`config.mk`:
```
export PLATFORM = asap7
export DESIGN_NAME = rtype_sequencer_flat
export DESIGN_NICKNAME = d
export VERILOG_FILES = /design/src/rtl/rtype_sequencer_if.sv /design/src/rtl/rtype_sequencer.sv /design/src/flat_wrapper.sv
export SDC_FILE = /design/constraint.sdc
export NUM_CORES = 1
export LEC_CHECK = 0
export BUFFER_PORTS_ARGS = -buffer_cell BUFx2_ASAP7_75t_R
export CORE_MARGIN = 1
export CORE_UTILIZATION = 35
export CORNER = TC
export CTS_CLUSTER_DIAMETER = 8
export DETAILED_ROUTE_END_ITERATION = 6
export GPL_ROUTABILITY_DRIVEN = 0
export GPL_TIMING_DRIVEN = 1
export PLACE_DENSITY = 0.67
export SYNTH_ARGS = -nofsm -noshare
export SYNTH_HDL_FRONTEND = slang
export SYNTH_SLANG_ARGS = --single-unit
```
`constraint.sdc`:
```
# times in ps, capacitances in fF
create_clock -name clk -period 880 [get_ports clk]
set_input_delay 132 -clock clk [delete_from_list [all_inputs] [get_ports clk]]
set_output_delay 132 -clock clk [all_outputs]
set_load 1 [all_outputs]
```
`src/rtl/rtype_sequencer_if.sv`:
```
`default_nettype none
// ---------------------------------------------------------------------------
// rtype_sequencer_if : instruction-fetch, decode-field and strobe bundle
// Rev 1.0
// ---------------------------------------------------------------------------
interface rtype_sequencer_if;
    logic        imem_req;
    logic [31:0] imem_addr;
    logic        imem_valid;
    logic [31:0] imem_instr;
    logic [4:0]  rs1_addr;
    logic [4:0]  rs2_addr;
    logic [4:0]  rd_addr;
    logic [3:0]  alu_control;
    logic        alu_en;
    logic        regwrite_en;
    logic        halt;
    logic        halted;
    logic        trap;
    logic [31:0] pc;

    modport master (
        output imem_req, imem_addr, rs1_addr, rs2_addr, rd_addr,
               alu_control, alu_en, regwrite_en, halted, trap, pc,
        input  imem_valid, imem_instr, halt
    );

    modport slave (
        input  imem_req, imem_addr, rs1_addr, rs2_addr, rd_addr,
               alu_control, alu_en, regwrite_en, halted, trap, pc,
        output imem_valid, imem_instr, halt
    );
endinterface
`default_nettype wire

```
`src/rtl/rtype_sequencer.sv`:
```
`default_nettype none
// ---------------------------------------------------------------------------
// rtype_sequencer : multi-cycle fetch/decode/execute/writeback controller
//                   for the R-type ALU datapath, with PC and illegal trap
// Rev 1.0
// ---------------------------------------------------------------------------
module rtype_sequencer #(
    parameter logic [31:0] RESET_PC   = 32'h0000_0000,
    parameter int unsigned MUL_CYCLES = 4
) (
    input wire                clk,
    input wire                reset_n,
    rtype_sequencer_if.master bus
);

    localparam logic [2:0] c_FETCH     = 3'd0;
    localparam logic [2:0] c_DECODE    = 3'd1;
    localparam logic [2:0] c_EXECUTE   = 3'd2;
    localparam logic [2:0] c_WRITEBACK = 3'd3;
    localparam logic [2:0] c_HALTED    = 3'd4;
    localparam logic [2:0] c_TRAP      = 3'd5;

    localparam logic [6:0] c_OP_RTYPE  = 7'b0110011;
    localparam logic [6:0] c_F7_ZERO   = 7'b0000000;
    localparam logic [6:0] c_F7_ALT    = 7'b0100000;
    localparam logic [3:0] c_MUL_LOAD  = 4'(MUL_CYCLES - 1);

    logic [2:0]  r_state;
    logic [2:0]  w_next_state;
    logic [31:0] r_pc;
    logic [31:0] r_ir;
    logic [3:0]  r_alu_control;
    logic [3:0]  r_count;

    logic [6:0]  w_opcode;
    logic [2:0]  w_funct3;
    logic [6:0]  w_funct7;
    logic [4:0]  w_rd;
    logic        w_accept;
    logic        w_dec_legal;
    logic        w_dec_mul;
    logic [3:0]  w_dec_code;

    logic        w_imem_req;
    logic        w_alu_en;
    logic        w_regwrite_en;
    logic        w_halted;
    logic        w_trap;

    assign w_opcode = r_ir[6:0];
    assign w_funct3 = r_ir[14:12];
    assign w_funct7 = r_ir[31:25];
    assign w_rd     = r_ir[11:7];
    assign w_accept = (r_state == c_FETCH) && bus.imem_valid;

    always_comb begin
        w_dec_legal = 1'b0;
        w_dec_mul   = 1'b0;
        w_dec_code  = 4'b0000;
        if (w_opcode == c_OP_RTYPE) begin
            if (w_funct3 == 3'd0) begin
                if (w_funct7 == c_F7_ZERO) begin
                    w_dec_legal = 1'b1;
                    w_dec_code  = 4'b0010;
                end else if (w_funct7 == c_F7_ALT) begin
                    w_dec_legal = 1'b1;
                    w_dec_code  = 4'b0100;
                end
            end else if ((w_funct3 != 3'd3) && (w_funct7 == c_F7_ZERO)) begin
                w_dec_legal = 1'b1;
                case (w_funct3)
                    3'd1:    w_dec_code = 4'b0011;
                    3'd2: begin
                        w_dec_code = 4'b0110;
                        w_dec_mul  = 1'b1;
                    end
                    3'd4:    w_dec_code = 4'b0111;
                    3'd5:    w_dec_code = 4'b0101;
                    3'd6:    w_dec_code = 4'b0001;
                    default: w_dec_code = 4'b0000;
                endcase
            end
        end
    end

    always_ff @(posedge clk or negedge reset_n) begin
        if (!reset_n) begin
            r_state <= c_FETCH;
        end else begin
            r_state <= w_next_state;
        end
    end

    always_comb begin
        w_next_state = r_state;
        case (r_state)
            c_FETCH:     if (w_accept) w_next_state = c_DECODE;
            c_DECODE:    w_next_state = w_dec_legal ? c_EXECUTE : c_TRAP;
            c_EXECUTE:   if (r_count == 4'd0) w_next_state = c_WRITEBACK;
            c_WRITEBACK: w_next_state = bus.halt ? c_HALTED : c_FETCH;
            c_HALTED:    if (!bus.halt) w_next_state = c_FETCH;
            c_TRAP:      w_next_state = c_TRAP;
            default:     w_next_state = c_FETCH;
        endcase
    end

    // Decode outputs are captured here so alu_control holds until the next DECODE
    always_ff @(posedge clk or negedge reset_n) begin
        if (!reset_n) begin
            r_pc          <= RESET_PC;
            r_ir          <= 32'h0000_0000;
            r_alu_control <= 4'b0000;
            r_count       <= 4'd0;
        end else begin
            case (r_state)
                c_FETCH: begin
                    if (w_accept) r_ir <= bus.imem_instr;
                end
                c_DECODE: begin
                    if (w_dec_legal) begin
                        r_alu_control <= w_dec_code;
                        r_count       <= w_dec_mul ? c_MUL_LOAD : 4'd0;
                    end
                end
                c_EXECUTE: begin
                    if (r_count != 4'd0) r_count <= r_count - 4'd1;
                end
                c_WRITEBACK: begin
                    r_pc <= r_pc + 32'd4;
                end
                default: begin
                end
            endcase
        end
    end

    // Strobes decode straight from state so a reset drops them asynchronously
    always_comb begin
        w_imem_req    = 1'b0;
        w_alu_en      = 1'b0;
        w_regwrite_en = 1'b0;
        w_halted      = 1'b0;
        w_trap        = 1'b0;
        case (r_state)
            c_FETCH:     w_imem_req    = 1'b1;
            c_EXECUTE:   w_alu_en      = 1'b1;
            c_WRITEBACK: w_regwrite_en = (w_rd != 5'd0);
            c_HALTED:    w_halted      = 1'b1;
            c_TRAP:      w_trap        = 1'b1;
            default: begin
            end
        endcase
    end

    assign bus.imem_req    = w_imem_req;
    assign bus.imem_addr   = r_pc;
    assign bus.pc          = r_pc;
    assign bus.rs1_addr    = r_ir[19:15];
    assign bus.rs2_addr    = r_ir[24:20];
    assign bus.rd_addr     = w_rd;
    assign bus.alu_control = r_alu_control;
    assign bus.alu_en      = w_alu_en;
    assign bus.regwrite_en = w_regwrite_en;
    assign bus.halted      = w_halted;
    assign bus.trap        = w_trap;

endmodule
`default_nettype wire
```
`src/flat_wrapper.sv`:
```
// flat-port wrapper written by rule: the top's interface ports become plain ports
module rtype_sequencer_flat 
#(
    parameter logic [31:0] RESET_PC   = 32'h0000_0000,
    parameter int unsigned MUL_CYCLES = 4
)
  (clk, reset_n, bus_imem_req, bus_imem_addr, bus_rs1_addr, bus_rs2_addr, bus_rd_addr, bus_alu_control, bus_alu_en, bus_regwrite_en, bus_halted, bus_trap, bus_pc, bus_imem_valid, bus_imem_instr, bus_halt);
  rtype_sequencer_if bus_i ();
  input wire clk;
  input wire reset_n;
  output wire logic [$bits(bus_i.imem_req)-1:0] bus_imem_req;
  output wire logic [$bits(bus_i.imem_addr)-1:0] bus_imem_addr;
  output wire logic [$bits(bus_i.rs1_addr)-1:0] bus_rs1_addr;
  output wire logic [$bits(bus_i.rs2_addr)-1:0] bus_rs2_addr;
  output wire logic [$bits(bus_i.rd_addr)-1:0] bus_rd_addr;
  output wire logic [$bits(bus_i.alu_control)-1:0] bus_alu_control;
  output wire logic [$bits(bus_i.alu_en)-1:0] bus_alu_en;
  output wire logic [$bits(bus_i.regwrite_en)-1:0] bus_regwrite_en;
  output wire logic [$bits(bus_i.halted)-1:0] bus_halted;
  output wire logic [$bits(bus_i.trap)-1:0] bus_trap;
  output wire logic [$bits(bus_i.pc)-1:0] bus_pc;
  input wire logic [$bits(bus_i.imem_valid)-1:0] bus_imem_valid;
  input wire logic [$bits(bus_i.imem_instr)-1:0] bus_imem_instr;
  input wire logic [$bits(bus_i.halt)-1:0] bus_halt;
  assign bus_imem_req = bus_i.imem_req;
  assign bus_imem_addr = bus_i.imem_addr;
  assign bus_rs1_addr = bus_i.rs1_addr;
  assign bus_rs2_addr = bus_i.rs2_addr;
  assign bus_rd_addr = bus_i.rd_addr;
  assign bus_alu_control = bus_i.alu_control;
  assign bus_alu_en = bus_i.alu_en;
  assign bus_regwrite_en = bus_i.regwrite_en;
  assign bus_halted = bus_i.halted;
  assign bus_trap = bus_i.trap;
  assign bus_pc = bus_i.pc;
  assign bus_i.imem_valid = bus_imem_valid;
  assign bus_i.imem_instr = bus_imem_instr;
  assign bus_i.halt = bus_halt;
  rtype_sequencer #(.RESET_PC(RESET_PC), .MUL_CYCLES(MUL_CYCLES)) u_core (.clk(clk), .reset_n(reset_n), .bus(bus_i));
endmodule
```
-- Word level (Yosys, flattened, before mapping)
Index checks and enable logic that the tools add are counted.
- muxes and demuxes: 30
- reduce and logical (&&, ||, !) cells: 13
- eq/ne operators: 18
- add/sub/neg operators: 2
- operators with widths (kind ; number):
    adder 32 x 3 -> 32 bit (second input constant) ; 1
    2-to-1 mux 4 bit ; 6
    2-to-1 mux 3 bit ; 6
    case mux 3 bit (6 select lines) ; 1
    == test 3 bit (second input constant) ; 5
    case mux 3 bit (5 select lines) ; 1
    == test 7 x 6 -> 1 bit (second input constant) ; 2
    2-to-1 mux 1 bit ; 14
    == test 3 x 2 -> 1 bit (second input constant) ; 3
    inequality test 2 x 1 -> 1 bit (second input constant) ; 4
    case mux 4 bit (2 select lines) ; 1
    zero test 7 bit ; 1
    == test 3 x 1 -> 1 bit (second input constant) ; 2
    zero test 3 bit ; 2
    AND reduction 3 bit ; 2
    nonzero test 5 bit ; 1
    zero test 4 bit ; 1
    AND reduction 2 bit ; 2
    nonzero test 4 bit ; 1
    subtractor 4 x 1 -> 4 bit (second input constant) ; 1
    inequality test 3 x 2 -> 1 bit (second input constant) ; 1
    logical AND 1 bit ; 2
    2-to-1 mux 2 bit ; 1
    inequality test 2 bit (second input constant) ; 1
    nonzero test 2 bit ; 1
- output and inout bits: 88
- bits of input ports: 36
- logic and storage cells: 68
- register bits: 75

-- Logic depth before layout (Yosys ltp)
Gate-level depths: netlist (run 1).
- depth after elaboration: 8
- mapped depth: 7
- mapped depth without buffers: 5

-- Worst setup path after synthesis (run 1)
No wires, ideal clock.
- kind: reg-to-reg
- start: register u_core.r_pc[10], in the netlist u_core.bus.imem_addr[10]
- end: register u_core.r_pc[29], in the netlist u_core.bus.imem_addr[29]
- buffers on the path: 0
- path slack: 562.2 ps
- stages on the path, launching flop included: 6
- library setup time: 25.7 ps
- arrival time: 292.0 ps
- required time: 854.3 ps
- clock period less this slack: 317.8 ps
- path through: DFFASRHQNx1 > OR4x1 > OR5x1 > OR5x1 > OR4x1 > XNOR2x1
- word-level cells in the longest chain between the ends: 1
- RTL lines (item ; line ; RTL):
    start, declared ; rtype_sequencer.sv:30 ; logic [31:0] r_pc;
    start signal, assigned ; rtype_sequencer.sv:129 ; r_pc <= r_pc + 32'd4;
    adder 32 x 3 -> 32 bit ; rtype_sequencer.sv:129 ;
Every way passes these cells.
A chain may end at the register's enable or synchronous reset.

-- Worst setup path after layout (run 1)
- start: register u_core.r_state[1]
- end: output port bus_alu_en
- word-level cells in the longest chain between the ends: 2
- RTL lines (item ; line ; RTL):
    start, declared ; rtype_sequencer.sv:28 ; logic [2:0] r_state;
    start signal, assigned ; rtype_sequencer.sv:88 ; r_state <= c_FETCH;
    start signal, assigned ; rtype_sequencer.sv:90 ; r_state <= w_next_state;
    == test 3 x 2 -> 1 bit ; rtype_sequencer.sv:144 ; case (r_state)
    2-to-1 mux 1 bit ; rtype_sequencer.sv:144 ;
    end, declared ; flat_wrapper.sv:17 ; output wire logic [$bits(bus_i.alu_en)-1:0] bus_alu_en;
Every way passes these cells.

==> run summary, run 1 <==
Cts repair resizes: 0
Remaining Overflow, GRT: 0
Ys Warns: 1
Worst Setup End Kind: primary output
Worst path slowest cell: DFFASRHQNx1
Slowest stage delay, CP: 94 ps
H-tree depth: 3
Hold EP: u_core.r_count[3]$_DFFE_PN0P_
Top FF cell, synth: DFFASRHQNx1
Reg2reg end: u_core.r_ir[18]$_DFFE_PN0P_
M4 wire length: 129 microns
Vias in the first global route: 3608
P_sw: 96.8 uW
CP Data Required Time: 748 ps
Count leader, synth: DFFASRHQNx1
Setup TNS: 0 ps
CTS Buffer Depth: 2
Pleak: 0.0493 uW
Row count: 46
Cell breakdown of the critical path: INVx1 -> NAND2x1 -> INVx1 -> BUFx2
Worst Hold Class: reg2reg
Syn Area/Cell: 0.140 sq um
Internal power: 197 uW
Final setup fails: 0
Net Sw Frac: 33.0%
Synth area leader: DFFASRHQNx1
DR vias: 3708
Post-synthesis instance total: 400
Setup slack after layout: 450 ps
Fill count: 831
P&R area growth vs syn: 21.1%
Peak VDD IR: 1160 uV
Initial DRC Count: 76
Fmax: 2330 MHz
Tot GR Track Use: 6.07%
DP Wirelength: 802 microns
ANT nets after route: 0
Relative slew slack: 14.1%
Seq pwr share: 45.3%
DR WL/cell: 1.64 microns
Synth top area share: 48.9%
# hold bufs at CTS: 0
Kind of critical path: reg2out
Port Buf Inserts: 118
List of most frequent post-synthesis cells: DFFASRHQNx1 (72), BUFx2 (64), INVx1 (56)
Largest net degree at the start of global routing: 73
Most frequent CP cell: INVx1
Worst Path Arrival: 298 ps
First-pass GRT wire length: 1670 microns
Slew Limit Fails: 0
DRT Pass-1 Iters: 2
Core ar.: 156 sq um
R2R Setup Slk: 532 ps
Post-synth cell types: 30
# IOs: 124
Die ar.: 214 sq um
Share of total power in the clock network: 24.0%
WHS Path Cells: 1
Combinational Power Share: 30.6%
Final worst path period share: 48.8%
Maxcap violations: 0
Final min period: 430 ps
CTS tree: built
Hold wc startpoint: u_core.r_count[3]$_DFFE_PN0P_
CP Max Fanout: 12
Vias/cell: 5.82
Startpoint Class: register
Final Hold Viols: 0
Worst-Margin Slew: 275 ps
Nets@finish: 576
Sequential element share of the synthesized area: 48.9%
Ys async rst share: 100%
Synth Register Bits: 72
PD cells: 4340 nW/um^2
ANT cells: 0
Synth top area cells: DFFASRHQNx1 (49%), BUFx2 (8.4%), NOR2x1 (7.5%)
Clk_skew: 3.79 ps
M2 wire length: 394 microns
Die Ht: 14.6 microns
DRC viols: 0
Width of the die: 14.6 microns
Status: complete, no violations
Worst skew pair latency: 63 ps
TritonCTS buffer count: 9
RSZ-0062 raised after global routing: no
Share of post-route cells with drive strength above 1: 34.1%
Critical R2R Launch: u_core.r_state[0]$_DFFE_PN0P_
Worst-path clk slew: 21 ps
Power Total: 294 uW
Setup bufs post-CTS: 0
# clock sinks: 72
WL M3: 464 microns
FF-to-FF path depth: 4
Clk root buf: BUFx4
Post-Route WL: 1040 microns
Pre-CTS WS: 519 ps
Effective utilization at floorplan: 35.7%
Cell Area, Synth: 55.8 sq um
==> critical path: cells and delay by family, from the launching register on <==
family	cells	cell delay, ps
buf+inv	3	103
flops	1	94
simple gates	1	36
==> cells in the final DEF (no fill, tap or decap), types with 4 or more instances in the layout <==
master / netlist / final
INVx1: 56 / 56
AND3x1: 9 / 9
OAI21x1: 6 / 6
OR2x2: 6 / 6
OR4x1: 7 / 7
BUFx4: 0 / 9
XNOR2x2: 24 / 24
NAND2x1: 5 / 5
OR3x1: 19 / 19
BUFx2: 64 / 120
TIEHIx1: 1 / 72
NOR2x1: 48 / 48
DFFASRHQNx1: 72 / 72
AND4x1: 4 / 4
OR5x1: 7 / 7
AND2x2: 12 / 12
TIELOx1: 1 / 5
AO21x1: 38 / 38
OA211x2: 4 / 4
==> cell families after synthesis <==
kind of cell | count (synthesis) | share of synthesized area (%)
buffers and inverters | 121 | 12.9
and+or+nand+nor | 120 | 19.7
DFF | 72 | 48.9
AOI/OAI and AO/OA | 59 | 10.8
xor gates and xnor gates | 26 | 7.52
other | 2 | 0.157
==> cell type report <==
cell class | count | area (sq um) | area share [%]
inverters | 56 | 2.45 | 3.62
clock inverters | 1 | 0.0729 | 0.108
clock buffers | 15 | 1.82 | 2.70
flip-flops and latches | 72 | 27.3 | 40.4
multi-input cells | 205 | 21.2 | 31.4
well taps | 92 | 2.68 | 3.97
repair buffers | 119 | 8.69 | 12.9
tie cells | 77 | 3.37 | 4.98
==> power by group through the flow <==
stage	Combinational [uW]	Sequential [uW]	Clock (uW)
final	89.9	133	70.6
after global routing	95.5	135	75.5
after CTS	90.7	133	72.3
after detailed placement	90.4	136	0
after global placement	88.8	135	0
after floorplan	87.2	126	0
==> how the worst max path moves through the flow <==
| stage | startpoint | end | slack, ps | cells past startpoint |
|---|---|---|---|---|
| floorplan | u_core.bus.imem_addr[10]$_DFFE_PN0P_ | u_core.bus.imem_addr[29]$_DFFE_PN0P_ | 562 | 5 |
| global placement | u_core.r_state[1]$_DFFE_PN0P_ | bus_alu_en | 521 | 4 |
| detailed placement | u_core.r_state[1]$_DFFE_PN0P_ | bus_alu_en | 519 | 4 |
| CTS | u_core.r_state[1]$_DFFE_PN0P_ | bus_alu_en | 447 | 4 |
| global route | u_core.r_state[1]$_DFFE_PN0P_ | bus_alu_en | 434 | 4 |
| finish | u_core.r_state[1]$_DFFE_PN0P_ | bus_alu_en | 450 | 4 |
==> per-layer routing <==
layer,part of all wire (%),track usage [%]
M2,38,12.5
M3,45,11.2
M4,12,3.76
M5,5.1,2.64
M6,0,0
M7,0,0
==> per-stage QoR <==
stage          area [sq um]  instances  hold WS, ps  util, %
5_1_grt                67.6        637         60.7     43.3
3_5_place_dp           65.7        621         59.1     42.1
6_report               67.6        637         58.7     43.3
3_3_place_gp           65.7        621         59.5     42.1
2_1_floorplan          59.1        475         56.6        -
4_1_cts                67.6        637         59.3     43.3
==> flip-flops by register name, summed over array words and instances (netlist names) <==
name / cells
u_core.bus.alu_control: 3
u_core.bus.imem_addr: 30
u_core.r_count: 4
u_core.r_ir: 32
u_core.r_state: 3
Note: power is estimated with default switching activity, not from simulation.
==> run 2: changes to the inputs <==
--- a/config.mk
+++ b/config.mk
@@ -5,6 +5,7 @@
 export SDC_FILE = /design/constraint.sdc
 export NUM_CORES = 1
 export LEC_CHECK = 0
+export ABC_AREA = 1
 export BUFFER_PORTS_ARGS = -buffer_cell BUFx2_ASAP7_75t_R
 export CORE_MARGIN = 1
 export CORE_UTILIZATION = 35
@@ -13,7 +14,7 @@
 export DETAILED_ROUTE_END_ITERATION = 6
 export GPL_ROUTABILITY_DRIVEN = 0
 export GPL_TIMING_DRIVEN = 1
-export PLACE_DENSITY = 0.67
+export PLACE_DENSITY = 0.68
 export SYNTH_ARGS = -nofsm -noshare
 export SYNTH_HDL_FRONTEND = slang
 export SYNTH_SLANG_ARGS = --single-unit
==> constraint.sdc (replaced) <==
# times in ps, capacitances in fF
create_clock -name clk -period 360 [get_ports clk]
set_input_delay 54 -clock clk [delete_from_list [all_inputs] [get_ports clk]]
set_output_delay 54 -clock clk [all_outputs]
set_load 1 [all_outputs]
==> run 2 against run 1 <==
  * Highest routed layer unchanged
  * Non-clock buffer count is 2 higher
  * Setup slack got worse by 410 ps
  * Synthesized area increased by 15%
  * Critical endpoint is now bus_regwrite_en
  * Wire length up 13%
  * Sequential power is 120% higher
  * Combinational power increased to 3.2 times the previous value
  * Cell count increased by 13%
  * Critical path type unchanged
  * First-iteration DRC count increased by 47%
  * Final area rose by 13%
  * Utilization is 0.32 points lower
==> run summary, run 2 <==
Core ar.: 179 sq um (was 156 sq um)
Final min period: 319 ps
ANT nets after route: 0 (unchanged)
Clk_skew: 4.24 ps (was 3.79 ps)
Setup TNS: 0 ps (unchanged)
DP Wirelength: 945 microns (was 802 microns)
TritonCTS buffer count: 9 (unchanged)
PD cells: 9970 nW/um^2 (was 4340 nW/um^2)
Seq pwr share: 38.5% (was 45.3%)
Setup bufs post-CTS: 0 (unchanged)
Share of post-route cells with drive strength above 1: 36.7% (was 34.1%)
Largest net degree at the start of global routing: 73 (unchanged)
Sequential element share of the synthesized area: 42.6% (was 48.9%)
DR WL/cell: 1.65 microns (was 1.64 microns)
ANT cells: 0 (unchanged)
# IOs: 124 (unchanged)
WL M3: 554 microns (was 464 microns)
Remaining Overflow, GRT: 0 (unchanged)
Nets@finish: 650 (was 576)
Die ar.: 241 sq um (was 214 sq um)
Row count: 49 (was 46)
Die Ht: 15.5 microns (was 14.6 microns)
Clk root buf: BUFx4 (unchanged)
Width of the die: 15.5 microns (was 14.6 microns)
Pleak: 0.0565 uW (was 0.0493 uW)
DRC viols: 0 (unchanged)
CTS tree: built (unchanged)
Synth area leader: DFFASRHQNx1 (unchanged)
Vias in the first global route: 4092 (was 3608)
List of most frequent post-synthesis cells: DFFASRHQNx1 (72), INVx1 (61), BUFx2 (57) (was DFFASRHQNx1 (72), BUFx2 (64), INVx1 (56))
# hold bufs at CTS: 0 (unchanged)
Max reg flops: 32 (unchanged)
Effective utilization at floorplan: 35.9% (was 35.7%)
CP Data Required Time: 306 ps (was 748 ps)
Synth top area cells: DFFASRHQNx1 (43%), NAND2x1 (6.7%), BUFx2 (6.5%) (was DFFASRHQNx1 (49%), BUFx2 (8.4%), NOR2x1 (7.5%))
Worst path slowest cell: DFFASRHQNx1 (unchanged)
Commonest non-fill, non-tap cell in the layout: BUFx2 (unchanged)
P_sw: 277 uW (was 96.8 uW)
Fmax: 3140 MHz
Final worst path period share: 88.5%
Post-synth cell types: 36 (was 30)
Synth Register Bits: 72 (unchanged)
Relative slew slack: 48.2% (was 14.1%)
Tot GR Track Use: 6.26% (was 6.07%)
Count leader, synth: DFFASRHQNx1 (unchanged)
Peak VDD IR: 2540 uV (was 1160 uV)
First-pass GRT wire length: 1980 microns (was 1670 microns)
WP buf/inv: 1 (was 3)
Top reg by flops: u_core.r_ir (unchanged)
CTS Buffer Depth: 2 (unchanged)
Power Total: 765 uW (was 294 uW)
DRT Pass-1 Iters: 2 (unchanged)
Cts repair resizes: 0 (unchanged)
Syn Area/Cell: 0.137 sq um (was 0.140 sq um)
Post-Route WL: 1180 microns (was 1040 microns)
Cell breakdown of the critical path: NOR3x2 -> OA21x2 -> BUFx2 (was INVx1 -> NAND2x1 -> INVx1 -> BUFx2)
Share of total power in the clock network: 24.2% (was 24.0%)
Worst Setup End Kind: primary output (unchanged)
Maxcap violations: 0 (unchanged)
Internal power: 488 uW (was 197 uW)
Post-synthesis instance total: 467 (was 400)
CP Max Fanout: 9 (was 12)
RSZ-0062 raised after global routing: no (unchanged)
Ys async rst share: 100% (unchanged)
Vias/cell: 5.78 (was 5.82)
Final setup fails: 0 (unchanged)
Worst skew pair latency: 64 ps (was 63 ps)
Slowest stage delay, CP: 92 ps (was 94 ps)
Startpoint Class: register (unchanged)
Synth top area share: 42.6% (was 48.9%)
M2 wire length: 459 microns (was 394 microns)
Top FF cell, synth: DFFASRHQNx1 (unchanged)
Worst Path Arrival: 265 ps (was 298 ps)
DR vias: 4145 (was 3708)
Worst Hold Class: in2async (was reg2reg)
Slew Limit Fails: 0 (unchanged)
Initial DRC Count: 112 (was 76)
Worst-Margin Slew: 166 ps (was 275 ps)
Cell Area, Synth: 64.0 sq um (was 55.8 sq um)
Ys Warns: 1 (unchanged)
P&R area growth vs syn: 19.8% (was 21.1%)
Family with the most delay on the worst path: flip-flops (was buffers and inverters)
Most frequent cells in the layout: BUFx2 (118), DFFASRHQNx1 (72), TIEHIx1 (72) (was BUFx2 (120), DFFASRHQNx1 (72), TIEHIx1 (72))
Worst-path clk slew: 23 ps (was 21 ps)
# clock sinks: 72 (unchanged)
Final Hold Viols: 0 (unchanged)
Status: complete, no violations (unchanged)
Port Buf Inserts: 118 (unchanged)
Combinational Power Share: 37.3% (was 30.6%)
H-tree depth: 3 (unchanged)
Net Sw Frac: 36.2% (was 33.0%)
M4 wire length: 139 microns (was 129 microns)
Kind of critical path: reg2out (unchanged)
-- run 2: power groups by stage --
stage	sequential [uW]	combinational (uW)	clock [uW]
final	294	285	185
after global placement	300	280	0
after detailed placement	300	285	0
after CTS	295	286	190
after floorplan	295	252	0
after global routing	298	301	197
-- run 2: path summary, 6_finish.rpt --
kind                                                 startpoint                              endpoint  slack (ps)  cells past startpoint
setup / recovery                  u_core.r_state[1]$_DFFE_PN0P_                       bus_regwrite_en          41                      3
hold / removal                                          reset_n  u_core.bus.imem_addr[31]$_DFFE_PN0P_           3                      2
setup reg to reg                  u_core.r_state[1]$_DFFE_PN0P_            u_core.r_ir[1]$_DFFE_PN0P_          59                      4
hold reg to reg            u_core.bus.imem_addr[31]$_DFFE_PN0P_  u_core.bus.imem_addr[31]$_DFFE_PN0P_          60                      1
max in group asynchronous                               reset_n           u_core.r_ir[29]$_DFFE_PN0P_         299                      2
min in group clk                             bus_imem_instr[25]           u_core.r_ir[25]$_DFFE_PN0P_          10                      2
-- run 2: kinds of logic (layout without fill, tap and decap cells) --
family	count (synthesis)	after routing	share of synthesized area, %
AO/OA/AOI/OAI	69	69	11.1
other	2	77	0.137
flip-flops	72	72	42.6
XOR/XNOR	20	20	5.08
AND/OR/NAND/NOR	169	169	28.3
buffers and inverters	135	212	12.7
-- run 2: layer usage --
metal / vias up / part of all wire, % / track usage [%]
M7: - / 0 / 0
M6: 0 / 0 / 0
M5: 0 / 2.5 / 1.72
M4: 40 / 12 / 3.46
M3: 237 / 47 / 11.9
M2: 2252 / 39 / 13.8
M1: 1616 / - / -
-- run 2: cell type report --
cell class                 instances  area (sq um)
fill                             888           102
multi-input combinational        258          28.5
sequential                        72          27.3
timing repair buffer             121          8.98
inverter                          75          3.60
tie                               77          3.37
tap                               98          2.86
clock buffer                      14          1.88
clock inverter                     2         0.190
-- run 2: metrics by stage --
stage / util [%] / instance area (sq um) / cells / setup WS, ps / hold slack [ps]
after global placement: 41.8 / 74.6 / 701 / 74.7 / 61.3
after detailed placement: 41.8 / 74.6 / 701 / 67.2 / 62.3
after CTS: 42.9 / 76.7 / 717 / 37.9 / 7.14
after global routing: 42.9 / 76.7 / 717 / 26.8 / 5.07
final: 42.9 / 76.7 / 717 / 41.4 / 3.14
after floorplan: - / 67.3 / 542 / 104 / 32.8
==> run 3: changes to the inputs <==
--- a/config.mk
+++ b/config.mk
@@ -6,7 +6,7 @@
 export NUM_CORES = 1
 export LEC_CHECK = 0
 export ABC_AREA = 1
-export BUFFER_PORTS_ARGS = -buffer_cell BUFx2_ASAP7_75t_R
+export BUFFER_PORTS_ARGS = -buffer_cell BUFx4_ASAP7_75t_R
 export CORE_MARGIN = 1
 export CORE_UTILIZATION = 35
 export CORNER = TC
==> run 3 against run 2 <==
  * Critical path depth is the same
  * Via count increased by 1.6%
  * Clock power is 6% lower
  * Sequential power up 2%
  * Power up 0.57%
  * Fmax shrank 2.1%
  * Final area increased by 4.0%
  * Die area stayed put
  * Worst hold slack gained 11 ps
  * Flip-flop and latch count unchanged
  * Global-route usage is essentially flat
  * Register-to-register slack gained 3 ps
  * Largest power group unchanged
==> run summary, run 3 (same netlist as run 2, synthesis figures left out) <==
Status: complete, no violations (unchanged)
Port Buf Inserts: 118 (unchanged)
Maxcap violations: 0 (unchanged)
Combinational Power Share: 38.7% (was 37.3%)
CTS Buffer Depth: 2 (unchanged)
Setup bufs post-CTS: 0 (unchanged)
# clock sinks: 72 (unchanged)
Share of post-route cells with drive strength above 1: 36.5% (was 36.7%)
Max reg flops: 32 (unchanged)
TritonCTS buffer count: 9 (unchanged)
Pre-CTS WS: 67.5 ps (was 67.2 ps)
Width of the die: 15.5 microns (unchanged)
Tot GR Track Use: 6.21% (was 6.26%)
Die Ht: 15.5 microns (unchanged)
Relative slew slack: 38.9% (was 48.2%)
Vias/cell: 5.89 (was 5.78)
ANT cells: 0 (unchanged)
Worst Hold Class: in2async (unchanged)
Internal power: 498 uW (was 488 uW)
Seq pwr share: 38.8% (was 38.5%)
First-pass GRT wire length: 1960 microns (was 1980 microns)
P&R area growth vs syn: 24.5% (was 19.8%)
CTS tree: built (unchanged)
CP Data Required Time: 306 ps (about the same)
ANT nets after route: 0 (unchanged)
Startpoint Class: register (unchanged)
# IOs: 124 (unchanged)
Largest net degree at the start of global routing: 73 (unchanged)
DR WL/cell: 1.68 microns (was 1.65 microns)
Vias in the first global route: 4070 (was 4092)
Setup slack after layout: 34.5 ps (was 41.4 ps)
M3 Use GR: 12.3% (was 11.9%)
Nets@finish: 648 (was 650)
Fmax: 3070 MHz (was 3140 MHz)
Top reg by flops: u_core.r_ir (unchanged)
Final Hold Viols: 0 (unchanged)
Share of total power in the clock network: 22.5% (was 24.2%)
Worst Setup End Kind: primary output (unchanged)
Cts repair resizes: 0 (unchanged)
P_sw: 271 uW (was 277 uW)
Cell breakdown of the critical path: NOR3x2 -> OA21x2 -> BUFx4 (was NOR3x2 -> OA21x2 -> BUFx2)
Family with the most delay on the worst path: flip-flops (unchanged)
Remaining Overflow, GRT: 0 (unchanged)
Net Sw Frac: 35.2% (was 36.2%)
# hold bufs at CTS: 0 (unchanged)
Row count: 49 (unchanged)
Slowest stage delay, CP: 95 ps (was 92 ps)
DR vias: 4213 (was 4145)
PD cells: 9650 nW/um^2 (was 9970 nW/um^2)
Peak VDD IR: 3280 uV (was 2540 uV)
DRC viols: 0 (unchanged)
GR peak layer: M2 (unchanged)
DP Wirelength: 974 microns (was 945 microns)
Commonest non-fill, non-tap cell in the layout: BUFx4 (was BUFx2)
Core ar.: 179 sq um (unchanged)
Worst skew pair latency: 63 ps (was 64 ps)
Grt M4 use: 3.69% (was 3.46%)
Worst-path clk slew: 22 ps (was 23 ps)
Die ar.: 241 sq um (unchanged)
Initial DRC Count: 121 (was 112)
Final min period: 326 ps (was 319 ps)
Final worst path period share: 90.4% (was 88.5%)
Worst-Margin Slew: 196 ps (was 166 ps)
Most frequent cells in the layout: BUFx4 (127), DFFASRHQNx1 (72), TIEHIx1 (72) (was BUFx2 (118), DFFASRHQNx1 (72), TIEHIx1 (72))
Worst path slowest cell: DFFASRHQNx1 (unchanged)
Effective utilization at floorplan: 35.9% (unchanged)
Clk_skew: 4.35 ps (was 4.24 ps)
CP Max Fanout: 9 (unchanged)
DRT Pass-1 Iters: 3 (was 2)
Post-Route WL: 1200 microns (was 1180 microns)
Kind of critical path: reg2out (unchanged)
H-tree depth: 3 (unchanged)
Fill count: 884 (was 888)
WP buf/inv: 1 (unchanged)
Final setup fails: 0 (unchanged)
Pleak: 0.0650 uW (was 0.0565 uW)
RSZ-0062 raised after global routing: no (unchanged)
Post-Layout Cell Count: 715 (was 717)
Placed insts: 699 (was 701)
Worst Path Arrival: 272 ps (was 265 ps)
M2 usage: 13.0% (was 13.8%)
Slew Limit Fails: 0 (unchanged)
Clk root buf: BUFx4 (unchanged)
Setup TNS: 0 ps (unchanged)
==> run 3: changes by cell type in the layout (fill, tap and decap cells not counted) <==
cell    change
INVx5       -1
INVx3       +1
BUFx3       -1
BUFx2     -116
BUFx4     +118
INVx4       -1
BUFx10      -1
BUFx6f      -1
==> run 3: layout make-up <==
type | count | area, sq um | share of cell area [%]
Multi-Input combinational cell | 258 | 28.5 | 35.8
Sequential cell | 72 | 27.3 | 34.2
Timing Repair Buffer | 119 | 12.2 | 15.3
Inverter | 75 | 3.60 | 4.52
Tie cell | 77 | 3.37 | 4.22
Tap cell | 98 | 2.86 | 3.58
Clock buffer | 15 | 1.82 | 2.29
Clock inverter | 1 | 0.0729 | 0.0914
==> run 3: power groups by stage <==
stage               Clock, uW  Sequential (uW)  Combinational [uW]
detailed placement          0              304                 299
finish                    173              299                 298
global placement            0              303                 294
floorplan                   0              295                 252
CTS                       176              299                 300
global route              182              302                 313
==> run 3: per-stage QoR <==
stage               instance area [sq um]  power (uW)  util, %  hold WS [ps]
finish                               79.7         769     44.6          13.7
global placement                     77.8         598     43.6          61.3
detailed placement                   77.8         603     43.6          63.1
floorplan                            67.3         547        -          32.8
global route                         79.7         798     44.6          12.7
CTS                                  79.7         775     44.6          15.7
==> run 3: path summary, 6_finish.rpt <==
| path | slack, ps | end | startpoint | cells after the start |
|---|---|---|---|---|
| max reg2reg | 62 | u_core.r_ir[2]$_DFFE_PN0P_ | u_core.r_state[0]$_DFFE_PN0P_ | 4 |
| max in group asynchronous | 288 | u_core.r_ir[22]$_DFFE_PN0P_ | reset_n | 1 |
| max | 34 | bus_regwrite_en | u_core.r_state[0]$_DFFE_PN0P_ | 3 |
| min | 14 | u_core.bus.imem_addr[27]$_DFFE_PN0P_ | reset_n | 1 |
| min reg2reg | 61 | u_core.bus.imem_addr[31]$_DFFE_PN0P_ | u_core.bus.imem_addr[31]$_DFFE_PN0P_ | 1 |
| min in group clk | 19 | u_core.r_ir[29]$_DFFE_PN0P_ | bus_imem_instr[29] | 2 |
==> run 3: per-layer routing <==
layer	routed length, microns	vias up
M4	149	39
M2	448	2307
M1	-	1613
M3	570	254
M7	0	-
M5	31	0
M6	0	0
